--- config.mk ---
export PLATFORM = asap7
export DESIGN_NAME = spi_slave
export DESIGN_NICKNAME = d
export VERILOG_FILES = /design/src/rtl/spi_pkg.sv /design/src/rtl/spi_sync_edge.sv /design/src/rtl/spi_slave.sv
export SDC_FILE = /design/constraint.sdc
export NUM_CORES = 1
export LEC_CHECK = 0
export ABC_AREA = 1
export BUFFER_PORTS_ARGS = -buffer_cell BUFx4_ASAP7_75t_R
export CAP_MARGIN = 10
export CORE_ASPECT_RATIO = 1.25
export CORE_MARGIN = 2
export CORE_UTILIZATION = 40
export CORNER = BC
export CTS_CLUSTER_SIZE = 16
export DETAILED_ROUTE_END_ITERATION = 8
export PLACE_DENSITY = 0.62
export SYNTH_ARGS = -nofsm -noshare
export SYNTH_HDL_FRONTEND = slang
export SYNTH_SLANG_ARGS = --single-unit
export TNS_END_PERCENT = 5
--- constraint.sdc ---
# times in ps, capacitances in fF
create_clock -name clk -period 460 [get_ports clk]
set_input_delay 46 -clock clk [delete_from_list [all_inputs] [get_ports clk]]
set_output_delay 46 -clock clk [all_outputs]
set_load 1 [all_outputs]
--- src/rtl/spi_pkg.sv ---
// Shared constants and helpers for the oversampled SPI target.
package spi_pkg;

   localparam logic [0:0] STATE_IDLE  = 1'b0;
   localparam logic [0:0] STATE_SHIFT = 1'b1;

   localparam int unsigned SPI_MAX_DATALENGTH = 32;

   // Bit counter must hold values 0..data_length.
   function automatic int unsigned cnt_width(input int unsigned data_length);
      return $clog2(data_length + 1);
   endfunction

endpackage

--- src/rtl/spi_sync_edge.sv ---
// Multi-flop synchroniser plus history flop; emits registered level and edge strobes.
module spi_sync_edge #(
   parameter int unsigned SYNC_STAGES = 2,
   parameter logic        RESET_VALUE = 1'b0
) (
   input  logic clk,
   input  logic rst,
   input  logic pin,
   output logic level,
   output logic rise,
   output logic fall
);

   logic [SYNC_STAGES-1:0] sync;

   // level is the history flop; strobes compare it against the last sync stage
   always_ff @(posedge clk or posedge rst) begin
      if (rst) begin
         sync  <= {SYNC_STAGES{RESET_VALUE}};
         level <= RESET_VALUE;
         rise  <= 1'b0;
         fall  <= 1'b0;
      end else begin
         sync  <= {sync[SYNC_STAGES-2:0], pin};
         level <= sync[SYNC_STAGES-1];
         rise  <= sync[SYNC_STAGES-1] & ~level;
         fall  <= ~sync[SYNC_STAGES-1] & level;
      end
   end

endmodule

--- src/rtl/spi_slave.sv ---
// SPI mode-0 target, MSB first, oversampled in the clk domain; one parallel word per SPI word.
module spi_slave
   import spi_pkg::*;
#(
   parameter int unsigned SPI_DATALENGTH = 32,
   parameter int unsigned SYNC_STAGES    = 2
) (
   input  logic        clk,
   input  logic        rst,
   input  logic        SPI_SCLK,
   input  logic        SPI_CS,
   input  logic        SPI_MOSI,
   output logic        SPI_MISO,
   output logic        SPI_MISO_OE,
   input  logic [31:0] sendData,
   output logic [31:0] recvData,
   output logic        recvValid,
   output logic        frameAbort
);

   localparam int unsigned WORD_W = SPI_MAX_DATALENGTH;
   localparam int unsigned CW     = cnt_width(SPI_DATALENGTH);
   localparam int unsigned ALIGN  = WORD_W - SPI_DATALENGTH;
   localparam logic [WORD_W-1:0] DATA_MASK =
      WORD_W'((64'(1) << SPI_DATALENGTH) - 64'(1));

   logic sclk_rise, sclk_fall, sclk_level_unused;
   logic cs_rise, cs_fall, cs_level_unused;
   logic mosi_level, mosi_rise_unused, mosi_fall_unused;

   spi_sync_edge #(.SYNC_STAGES(SYNC_STAGES), .RESET_VALUE(1'b0)) u_sclk (
      .clk(clk), .rst(rst), .pin(SPI_SCLK),
      .level(sclk_level_unused), .rise(sclk_rise), .fall(sclk_fall));

   spi_sync_edge #(.SYNC_STAGES(SYNC_STAGES), .RESET_VALUE(1'b1)) u_cs (
      .clk(clk), .rst(rst), .pin(SPI_CS),
      .level(cs_level_unused), .rise(cs_rise), .fall(cs_fall));

   spi_sync_edge #(.SYNC_STAGES(SYNC_STAGES), .RESET_VALUE(1'b0)) u_mosi (
      .clk(clk), .rst(rst), .pin(SPI_MOSI),
      .level(mosi_level), .rise(mosi_rise_unused), .fall(mosi_fall_unused));

   logic [0:0]        state, state_nxt;
   logic [WORD_W-1:0] tx_shift, tx_nxt;
   logic [WORD_W-1:0] rx_shift, rx_nxt;
   logic [CW-1:0]     bit_cnt, cnt_nxt;
   logic              reload, reload_nxt;
   logic              miso_nxt, oe_nxt, valid_nxt, abort_nxt;
   logic [WORD_W-1:0] recv_nxt;
   logic [WORD_W-1:0] send_aligned_c;

   // Response word left-aligned so the MSB of the active width sits at bit 31
   assign send_aligned_c = (sendData & DATA_MASK) << ALIGN;

   always_comb begin
      state_nxt  = state;
      tx_nxt     = tx_shift;
      rx_nxt     = rx_shift;
      cnt_nxt    = bit_cnt;
      reload_nxt = reload;
      miso_nxt   = SPI_MISO;
      oe_nxt     = SPI_MISO_OE;
      recv_nxt   = recvData;
      valid_nxt  = 1'b0;
      abort_nxt  = 1'b0;
      case (state)
         STATE_IDLE: begin
            miso_nxt = 1'b0;
            oe_nxt   = 1'b0;
            if (cs_fall) begin
               tx_nxt     = send_aligned_c;
               miso_nxt   = send_aligned_c[WORD_W-1];
               oe_nxt     = 1'b1;
               cnt_nxt    = '0;
               reload_nxt = 1'b0;
               state_nxt  = STATE_SHIFT;
            end
         end
         STATE_SHIFT: begin
            // Deselect wins over any SCLK edge seen in the same cycle
            if (cs_rise) begin
               state_nxt = STATE_IDLE;
               oe_nxt    = 1'b0;
               miso_nxt  = 1'b0;
               abort_nxt = (bit_cnt != '0);
               cnt_nxt   = '0;
            end else if (sclk_rise) begin
               rx_nxt = {rx_shift[WORD_W-2:0], mosi_level};
               if (bit_cnt == CW'(SPI_DATALENGTH - 1)) begin
                  recv_nxt   = rx_nxt & DATA_MASK;
                  valid_nxt  = 1'b1;
                  cnt_nxt    = '0;
                  reload_nxt = 1'b1;
               end else begin
                  cnt_nxt = bit_cnt + CW'(1);
               end
            end else if (sclk_fall) begin
               if (reload) begin
                  tx_nxt     = send_aligned_c;
                  reload_nxt = 1'b0;
               end else begin
                  tx_nxt = tx_shift << 1;
               end
               miso_nxt = tx_nxt[WORD_W-1];
            end
         end
         default: state_nxt = STATE_IDLE;
      endcase
   end

   always_ff @(posedge clk or posedge rst) begin
      if (rst) begin
         state       <= STATE_IDLE;
         tx_shift    <= '0;
         rx_shift    <= '0;
         bit_cnt     <= '0;
         reload      <= 1'b0;
         SPI_MISO    <= 1'b0;
         SPI_MISO_OE <= 1'b0;
         recvData    <= '0;
         recvValid   <= 1'b0;
         frameAbort  <= 1'b0;
      end else begin
         state       <= state_nxt;
         tx_shift    <= tx_nxt;
         rx_shift    <= rx_nxt;
         bit_cnt     <= cnt_nxt;
         reload      <= reload_nxt;
         SPI_MISO    <= miso_nxt;
         SPI_MISO_OE <= oe_nxt;
         recvData    <= recv_nxt;
         recvValid   <= valid_nxt;
         frameAbort  <= abort_nxt;
      end
   end

endmodule

==> impl_metrics.tcl, run 1 <==
set metrics [dict create \
    fp.dieW_um 17.2 \
    drive_above_1_share 0.203 \
    fmax_mhz 3490 \
    grtUsageTotal 0.0542 \
    crit_path_top_delay_cell "INVx3" \
    overflow 0 \
    areaGrowthSynthToFinish_pct 22.0 \
    grt_start_max_net_pins 63 \
    ys.warnings.count 1 \
    num_vias 5484 \
    powerDensity_nw_per_um2 10700 \
    gp_congestion 0.536 \
    m3_length_um 751 \
    dieArea_um2 353 \
    ys_types 26 \
    fin_worst_skew_ps 3.53 \
    slew_violations 0 \
    worstPathCellList "INVx3 -> NAND2x2 -> NOR2x2 -> INVx3 -> OAI21x1 -> NAND2x1" \
    hold_path.class "input port to async pin" \
    port_buffers 72 \
    crit_top_cell "INVx3" \
    crit_type "register to register" \
    nets 801 \
    leakagePower_nw 49.1 \
    n_antenna_cell 0 \
    vias_per_cell 6.13 \
    routedWlPerCell_um 1.72 \
    placement_rows 60 \
    cp-start-kind "register" \
    dpl_worst_slack_ps 175 \
    relSlewSlack 0.259 \
    dp.cells 859 \
    grt_pass1_wl_mm 2.56 \
    end_kind "register" \
    worstPathRequired_ps 506 \
    worst-slew-pin-transition_ps 237 \
    fin_crit_sh 0.622 \
    crit_path_max_fanout 35 \
    worstPathArrival_ps 332 \
    wl_m2_um 627 \
    tns_ps 0 \
    io_pins 73 \
    initial_utilization 0.411 \
    critical_path.max_stage_delay_ps 79 \
    root_buffer "BUFx4" \
    vdd_drop_max_mv 3.31 \
    status "completed" \
    grt_pass1_vias 5095 \
    r2r_cells 6 \
    ys_seq_elements 119 \
    cts_tree "done" \
    post-cts-setup-buffers 0 \
    hpwl_mm 1.05 \
    finalSetupViolations 0 \
    hold_viol_final 0 \
    fp.dieH_um 20.5 \
    clock_sinks 119 \
    syn_area_um2 87.4 \
    instances_no_fill 895 \
    cts_resized 0 \
    cts_max_level 4 \
    syn_inst 578 \
    ant_nets 0 \
    wl_mm 1.54 \
    insertion_delay_ps 61 \
    layout_setup_ws_ps 174 \
    cts_buffer_depth 2 \
    rsz0062_at_grt "false" \
    cap_violations 0 \
    cts_hold_buf 6 \
    nFillCells 1098 \
    numCtsBuffers 17 \
    period_needed_ps 286 \
    avgSynthCellArea_um2 0.151 \
    drc 0 \
    synth-seq-area-share 0.516 \
    clk_pin_slew_ps 10 \
    dr.pass1.iters 3 \
    core_um2 213 \
    wl_m4_um 111 \
    drtIter0Drc 133 \
]
-- registers in the layout, summed over array words and instances, names as in the netlist, 2 cells and up --
signal,cells
u_sclk.sync,2
rx_shift,31
u_cs.sync,2
u_mosi.sync,2
bit_cnt,6
recvData,32
tx_shift,31
-- layout by cell type (no fill, tap or decap), drive strengths merged --
cell type	n
AND3	2
AOI21	4
AND4	1
AOI211	2
AND2	4
AO21	66
NAND3	34
OA21	31
NOR2	47
NAND2	73
XOR2	1
NOR3	1
OAI22	1
OAI21	67
TIEHI	119
DFFASRHQN	119
INV	93
BUF	109
AO22	1
-- cell families after synthesis --
family | count (synthesis) | share of synthesized area
buf+inv | 123 | 0.0838
flops | 119 | 0.516
xor+xnor | 1 | 0.00184
compound gates | 172 | 0.204
simple gates | 162 | 0.194
other cells | 1 | 0.000501
-- power by group --
part           total [mW]  internal, mW  leakage [nW]  switching, mW
combinational       0.280         0.124          31.7          0.156
clock               0.455         0.296          4.84          0.159
sequential          0.408         0.367          12.5         0.0408
-- stage by stage --
step	power (mW)	utilization	instance area (µm²)	hold WS, ps
6_report	1.14	0.501	107	6.21
3_5_place_dp	0.693	0.475	101	31.3
4_1_cts	1.15	0.501	107	4.01
5_1_grt	1.18	0.501	107	3.22
2_1_floorplan	0.664	-	92.6	30.8
3_3_place_gp	0.688	0.473	101	31.4
-- worst paths after layout --
kind | start | endpoint | slack [ps]
worst max register to register | state | recvData[6] | 174
worst min register to register | u_mosi.sync[0] | u_mosi.sync[1] | 30
worst min-delay path | rst | tx_shift[9] | 6
min in group clk | sendData[0] | tx_shift[0] | 7
max in group asynchronous | rst | tx_shift[24] | 342
worst max-delay path | state | recvData[6] | 174
-- cell usage after synthesis, drive strengths merged --
library cell  count  area share
NOR3              1      0.0018
XOR2              1      0.0018
AOI211            2      0.0040
OAI21            67       0.089
AO21             66       0.066
AOI21             4      0.0053
NOR2             47       0.048
NAND2            73       0.074
AND3              2      0.0020
BUF              35       0.039
NAND3            34       0.062
AND4              1      0.0012
INV              88       0.045
AO22              1      0.0015
AND2              4      0.0040
TIEHI             1     0.00050
DFFASRHQN       119        0.52
OAI22             1      0.0017
OA21             31       0.036
-- final cells by class --
type | count | area [µm²] | area share
multi-input cells | 335 | 35.0 | 0.328
flip-flops and latches | 119 | 45.1 | 0.423
clock buffers | 25 | 4.84 | 0.0454
clock inverters | 5 | 0.408 | 0.00383
well taps | 120 | 3.50 | 0.0328
repair buffers | 84 | 8.60 | 0.0807
inverters | 88 | 3.94 | 0.0369
tie cells | 119 | 5.21 | 0.0488
-- per-layer routing --
layer | part of all wire | vias up | global-route usage
M1 | - | 2087 | -
M6 | 0 | 0 | 0
M3 | 0.49 | 223 | 0.102
M2 | 0.41 | 3128 | 0.129
M4 | 0.072 | 46 | 0.0161
M7 | 0 | - | 0
M5 | 0.034 | 0 | 0.0200
-- worst max-delay path: cells and delay by family, from the launching register on --
| kind | cells | cell delay [ps] |
|---|---|---|
| AOI/OAI and AO/OA | 1 | 13 |
| buffers and inverters | 2 | 100 |
| DFF | 1 | 60 |
| and+or+nand+nor | 3 | 82 |
Note: power is estimated with default switching activity, not from simulation.
==> run 2, diff against run 1 <==
--- a/config.mk
+++ b/config.mk
@@ -5,7 +5,7 @@
 export SDC_FILE = /design/constraint.sdc
 export NUM_CORES = 1
 export LEC_CHECK = 0
-export ABC_AREA = 1
+export ABC_AREA = 0
 export BUFFER_PORTS_ARGS = -buffer_cell BUFx4_ASAP7_75t_R
 export CAP_MARGIN = 10
 export CORE_ASPECT_RATIO = 1.25
@@ -14,7 +14,7 @@
 export CORNER = BC
 export CTS_CLUSTER_SIZE = 16
 export DETAILED_ROUTE_END_ITERATION = 8
-export PLACE_DENSITY = 0.62
+export PLACE_DENSITY = 0.64
 export SYNTH_ARGS = -nofsm -noshare
 export SYNTH_HDL_FRONTEND = slang
 export SYNTH_SLANG_ARGS = --single-unit
==> constraint.sdc (replaced) <==
# times in ps, capacitances in fF
create_clock -name clk -period 252 [get_ports clk]
set_input_delay 25.2 -clock clk [delete_from_list [all_inputs] [get_ports clk]]
set_output_delay 25.2 -clock clk [all_outputs]
set_load 1 [all_outputs]
==> run 2 against run 1 <==
  * Power increased by 120%
  * First-iteration DRC count up 42%
  * Clock-buffer cell count down 1
  * Via count down 0.24%
  * Synthesized cell count shrank 6.4%
  * Wire length is 0.71% lower
  * Clock skew is 0.30 ps higher
  * Non-clock buffer count increased by 47
  * Setup slack worse by 140 ps
  * Critical path type unchanged
  * Critical endpoint is now recvData[2]
==> impl_metrics.tcl, run 2 <==
set metrics [dict create \
    status "completed" \
    period_needed_ps 219 \
    cts_buffer_depth 2 \
    routedWlPerCell_um 1.70 \
    timing.hold.ws_ps 2.87 \
    wl_mm 1.53 \
    relSlewSlack 0.625 \
    drtIter0Drc 189 \
    r2r_slack_ps 33 \
    clkPwrFrac 0.330 \
    yosysTopAreaCell "DFFASRHQNx1" \
    ys_seq_elements 119 \
    overflow 0 \
    hold_path.class "input port to register" \
    ys_types 25 \
    cts_max_level 4 \
    r2r_cells 5 \
    holdPathStages 4 \
    grtUsageTotal 0.0574 \
    synthFlopType "DFFASRHQNx1" \
    gp_congestion 0.512 \
    power_switching_uw 781 \
    worstPathCellList "INVx1 -> OR3x2 -> BUFx3 -> OA21x2 -> AOI21x1" \
    dieArea_um2 339 \
    timing.rr.start "u_cs.rise" \
    cts_resized 0 \
    worst-slew-pin-transition_ps 120 \
    vdd_drop_max_mv 5.96 \
    crit_path_top_delay_cell "DFFASRHQNx1" \
    grt_pass1_wl_mm 2.60 \
    num_vias 5471 \
    mostFrequentLayoutCells "DFFASRHQNx1, TIEHIx1, INVx1" \
    rsz0062_at_grt "false" \
    crit_type "register to register" \
    synth-seq-area-share 0.545 \
    dr.pass1.iters 3 \
    fp.dieH_um 20.1 \
    fin_worst_skew_ps 3.83 \
    fp.dieW_um 16.9 \
    placement_rows 58 \
    insertion_delay_ps 62 \
    syn_inst 541 \
    synth_top_area_share 0.545 \
    top_regs "recvData x32, rx_shift x31, tx_shift x31" \
    syn_area_um2 82.8 \
    powerDensity_nw_per_um2 23500 \
    leakagePower_nw 52.7 \
    cap_violations 0 \
    timing.rr.end "recvData[2]" \
    n_antenna_cell 0 \
    worstPathArrival_ps 264 \
    synth_area_leaders "DFFASRHQNx1, AOI21x1, OA21x2, OR3x1, OAI21x1" \
    synthArstFlopShare 1.00 \
    grt_pass1_vias 5307 \
    finalSetupViolations 0 \
    clk_pin_slew_ps 12 \
    critical_path.max_stage_delay_ps 56 \
    drc 0 \
    hpwl_mm 1.04 \
    root_buffer "BUFx4" \
    critPathTopFamily "flip-flops" \
    port_buffers 72 \
    intPower_mw 1.70 \
    hold_viol_final 0 \
    yosysMostFrequentCell "DFFASRHQNx1" \
    drive_above_1_share 0.360 \
    power_switching_share 0.314 \
    comb_power_share 0.246 \
    end_kind "register" \
    crit_buf_inv 2 \
    largest-register "recvData" \
    ys.warnings.count 1 \
    ant_nets 0 \
    numCtsBuffers 17 \
    vias_per_cell 6.08 \
    avgSynthCellArea_um2 0.153 \
    grt_start_max_net_pins 46 \
    hold_path_end "u_mosi.sync[0]" \
    fin_crit_sh 0.868 \
    post-cts-setup-buffers 0 \
    tns_ps 0 \
    slew_violations 0 \
    worstPathRequired_ps 297 \
    fmax_mhz 4570 \
    cp-start-kind "register" \
    areaGrowthSynthToFinish_pct 27.6 \
    io_pins 73 \
    crit_path_max_fanout 33 \
    cts_tree "done" \
    synth_top_cells_by_count "DFFASRHQNx1, INVx1, OA21x2, AOI21x1, OR3x1" \
    worstHoldStart "SPI_MOSI" \
    nets 808 \
    clock_sinks 119 \
    seq_power_share 0.424 \
    largest_register_ffs 32 \
    initial_utilization 0.413 \
    core_um2 200 \
]
run 2: cell count changes in the layout (fill, tap and decap cells not counted), moves of 38 or more:
| cell | previous run | this run |
|---|---|---|
| AO21x1 | 66 | 2 |
| AOI21x1 | 4 | 65 |
| BUFx2 | 7 | 47 |
| NAND2x1 | 71 | 2 |
| NOR2x1 | 45 | 4 |
| OA21x2 | 31 | 69 |
| OR3x1 | 0 | 64 |
run 2: worst min-delay path: stages:
cell	delay, ps
BUFx2	10
BUFx2	12
BUFx4	17
BUFx2	13
run 2: cell families (layout without fill, tap and decap cells):
kind of cell | Yosys count | after routing | synth area share
other cells | 1 | 119 | 0.000528
simple gates | 125 | 125 | 0.134
buf+inv | 121 | 246 | 0.0823
compound gates | 175 | 175 | 0.238
flops | 119 | 119 | 0.545
run 2: layout make-up:
| type | count | area, µm² |
|---|---|---|
| fill | 1025 | 94.8 |
| inverter | 83 | 3.66 |
| clock buffer | 24 | 4.46 |
| multi-input combinational | 300 | 30.8 |
| timing repair buffer | 131 | 12.3 |
| sequential | 119 | 45.1 |
| tap | 116 | 3.38 |
| clock inverter | 8 | 0.714 |
| tie | 119 | 5.21 |
run 2: metrics by stage:
stage	instance area [µm²]	total power [mW]	util	worst slack (ps)	cells
after global placement	97.2	1.65	0.485	43.8	824
after floorplan	87.9	1.58	-	64.7	659
after CTS	106	2.49	0.527	37.8	900
after global routing	106	2.56	0.527	28.2	900
after detailed placement	97.2	1.66	0.485	39.6	824
final	106	2.48	0.527	33.4	900
run 2: how the worst max path moves through the flow:
stage               cells past startpoint  slack [ps]           end        from
floorplan                               7          65  recvData[22]  bit_cnt[0]
global placement                        5          44   recvData[1]  bit_cnt[1]
detailed placement                      5          40   recvData[2]  bit_cnt[1]
CTS                                     5          38  recvData[26]  bit_cnt[1]
global route                            5          28   recvData[2]       state
finish                                  5          33   recvData[2]   u_cs.rise
run 2: per-layer routing:
layer / share of wire / wire length, µm / GRT usage / vias up
M6: 0 / 0 / 0 / 0
M3: 0.51 / 778 / 0.115 / 242
M1: - / - / - / 2115
M4: 0.080 / 122 / 0.0213 / 37
M7: 0 / 0 / 0 / -
M5: 0.022 / 34 / 0.0174 / 0
M2: 0.39 / 597 / 0.128 / 3077
run 2: power by group through the flow:
stage	clock [mW]	sequential [mW]	combinational [mW]
5_1_grt	0.850	1.07	0.642
3_3_place_gp	0	1.06	0.589
3_5_place_dp	0	1.06	0.597
2_1_floorplan	0	1.04	0.537
6_report	0.818	1.05	0.611
4_1_cts	0.827	1.05	0.613
run 2: timing repair:
action / in CTS / in global routing
hold endpoints to repair: 74 / 0
endpoints found under the setup margin: 0 / 0
hold buffers: 44 / 0
==> run 3, diff against run 2 <==
--- a/config.mk
+++ b/config.mk
@@ -6,15 +6,15 @@
 export NUM_CORES = 1
 export LEC_CHECK = 0
 export ABC_AREA = 0
-export BUFFER_PORTS_ARGS = -buffer_cell BUFx4_ASAP7_75t_R
 export CAP_MARGIN = 10
 export CORE_ASPECT_RATIO = 1.25
 export CORE_MARGIN = 2
-export CORE_UTILIZATION = 40
+export CORE_UTILIZATION = 63
 export CORNER = BC
 export CTS_CLUSTER_SIZE = 16
 export DETAILED_ROUTE_END_ITERATION = 8
-export PLACE_DENSITY = 0.64
+export DONT_BUFFER_PORTS = 1
+export PLACE_DENSITY = 0.83
 export SYNTH_ARGS = -nofsm -noshare
 export SYNTH_HDL_FRONTEND = slang
 export SYNTH_SLANG_ARGS = --single-unit
==> constraint.sdc (replaced) <==
# times in ps, capacitances in fF
create_clock -name clk -period 220 [get_ports clk]
set_input_delay 22 -clock clk [delete_from_list [all_inputs] [get_ports clk]]
set_output_delay 22 -clock clk [all_outputs]
set_load 1 [all_outputs]
==> run 3 against run 2 <==
  * Sequential power is 15% higher
  * Sequential cell count stayed put
  * Die area decreased by 29%
  * Cell count down 1.9%
  * Power grew 20%
  * Via count increased by 5.9%
  * First-iteration DRC count is 23% lower
  * Wire length increased by 4.8%
  * Critical path type unchanged
==> impl_metrics.tcl, run 3 (synthesis gave the netlist of run 2 again) <==
set metrics [dict create \
    holdPathStages 5 \
    timing.hold.ws_ps 7.97 \
    drc 0 \
    cts_max_level 4 \
    gp_congestion 0.554 \
    worst-slew-pin-transition_ps 93.8 \
    cp-start-kind "register" \
    rsz0062_at_grt "false" \
    dieArea_um2 240 \
    vdd_drop_max_mv 9.48 \
    crit_type "register to register" \
    fp.dieH_um 16.8 \
    clk_pin_slew_ps 11 \
    root_buffer "BUFx4" \
    dr.pass1.iters 4 \
    instances_no_fill 883 \
    grt_pass1_vias 5582 \
    status "completed" \
    slew_violations 0 \
    crit_path_max_fanout 31 \
    largest_register_ffs 32 \
    nFillCells 517 \
    drive_above_1_share 0.365 \
    insertion_delay_ps 61 \
    tns_ps 0 \
    io_pins 73 \
    fp.dieW_um 14.3 \
    routedWlPerCell_um 1.82 \
    hpwl_mm 1.03 \
    powerDensity_nw_per_um2 28700 \
    drtIter0Drc 146 \
    finalSetupViolations 0 \
    fmax_mhz 4820 \
    worstPathArrival_ps 252 \
    ant_nets 0 \
    fin_crit_sh 0.943 \
    grt_start_max_net_pins 41 \
    port_buffers 0 \
    cap_violations 0 \
    dp.cells 734 \
    core_um2 126 \
    areaGrowthSynthToFinish_pct 25.2 \
    cts_tree "done" \
    n_antenna_cell 0 \
    placement_rows 46 \
    leakagePower_nw 50.5 \
    vias_per_cell 6.56 \
    finalInstanceArea_um2 104 \
    wl_mm 1.61 \
    top_regs "recvData x32, rx_shift x31, tx_shift x31" \
    numCtsBuffers 17 \
    r2r_cells 5 \
    hold_path.class "input port to register" \
    detailed_place.area_um2 89.6 \
    nets 815 \
    layout_commonest_cell "BUFx2" \
    multi_input_area_um2 30.8 \
    worstPathRequired_ps 264 \
    relSlewSlack 0.707 \
    mostFrequentLayoutCells "BUFx2, DFFASRHQNx1, TIEHIx1" \
    fin_worst_skew_ps 3.47 \
    overflow 0 \
    initial_utilization 0.656 \
    hold_viol_final 0 \
    period_needed_ps 207 \
    final-seq-area_um2 45.1 \
    largest-register "recvData" \
    grtUsageTotal 0.0834 \
    clock_sinks 119 \
    grt_pass1_wl_mm 2.71 \
    num_vias 5796 \
    cts_buffer_depth 2 \
    end_kind "register" \
]
[run 3: routing by layer]
layer,vias to the layer above,global-route usage,routed length (µm)
M1,2129,-,-
M3,404,0.187,889
M2,3207,0.170,530
M4,56,0.0275,152
M6,0,0,0
M7,-,0,0
M5,0,0.0193,32
[run 3: final timing paths]
kind	from	end	slack [ps]
min in group asynchronous	rst	tx_shift[10]	9
max in group asynchronous	rst	u_cs.level	175
hold / removal	SPI_CS	u_cs.sync[0]	8
setup reg to reg	u_cs.fall	tx_shift[16]	13
hold reg to reg	u_mosi.sync[1]	u_mosi.level	30
setup / recovery	u_cs.fall	tx_shift[16]	13
[run 3: layout make-up]
class                      count  area share
sequential                   119       0.435
multi-input combinational    300       0.297
timing repair buffer         138       0.104
tie                          119      0.0502
clock buffer                  28      0.0494
inverter                      83      0.0352
tap                           92      0.0259
clock inverter                 4     0.00324
[run 3: per-stage QoR]
step                utilization  power (mW)  setup WS (ps)
detailed placement        0.711        1.87           9.85
finish                    0.822        2.97           12.5
global route              0.822        3.05           12.5
floorplan                     -        1.81           32.7
CTS                       0.821        2.95           5.25
global placement          0.711        1.85           12.7
[run 3: where the power goes]
part	switching (mW)	total, mW	internal (mW)
combinational	0.360	0.784	0.424
clock	0.338	0.981	0.643
sequential	0.213	1.21	0.996
[run 3: worst max-delay path, cell delays in order (launching register included)]
cell and delay (ps):
DFFASRHQNx1 48, INVx1 13, AND2x2 39, NOR2x1 19
BUFx6f 23, OAI21x1 22
[run 3: timing repair]
item / CTS / global route
endpoints found under the setup margin: 0 / 15
hold buffers: 115 / 1
gates resized for setup: 0 / 0
setup buffers: 0 / 1
hold endpoints to repair: 86 / 1
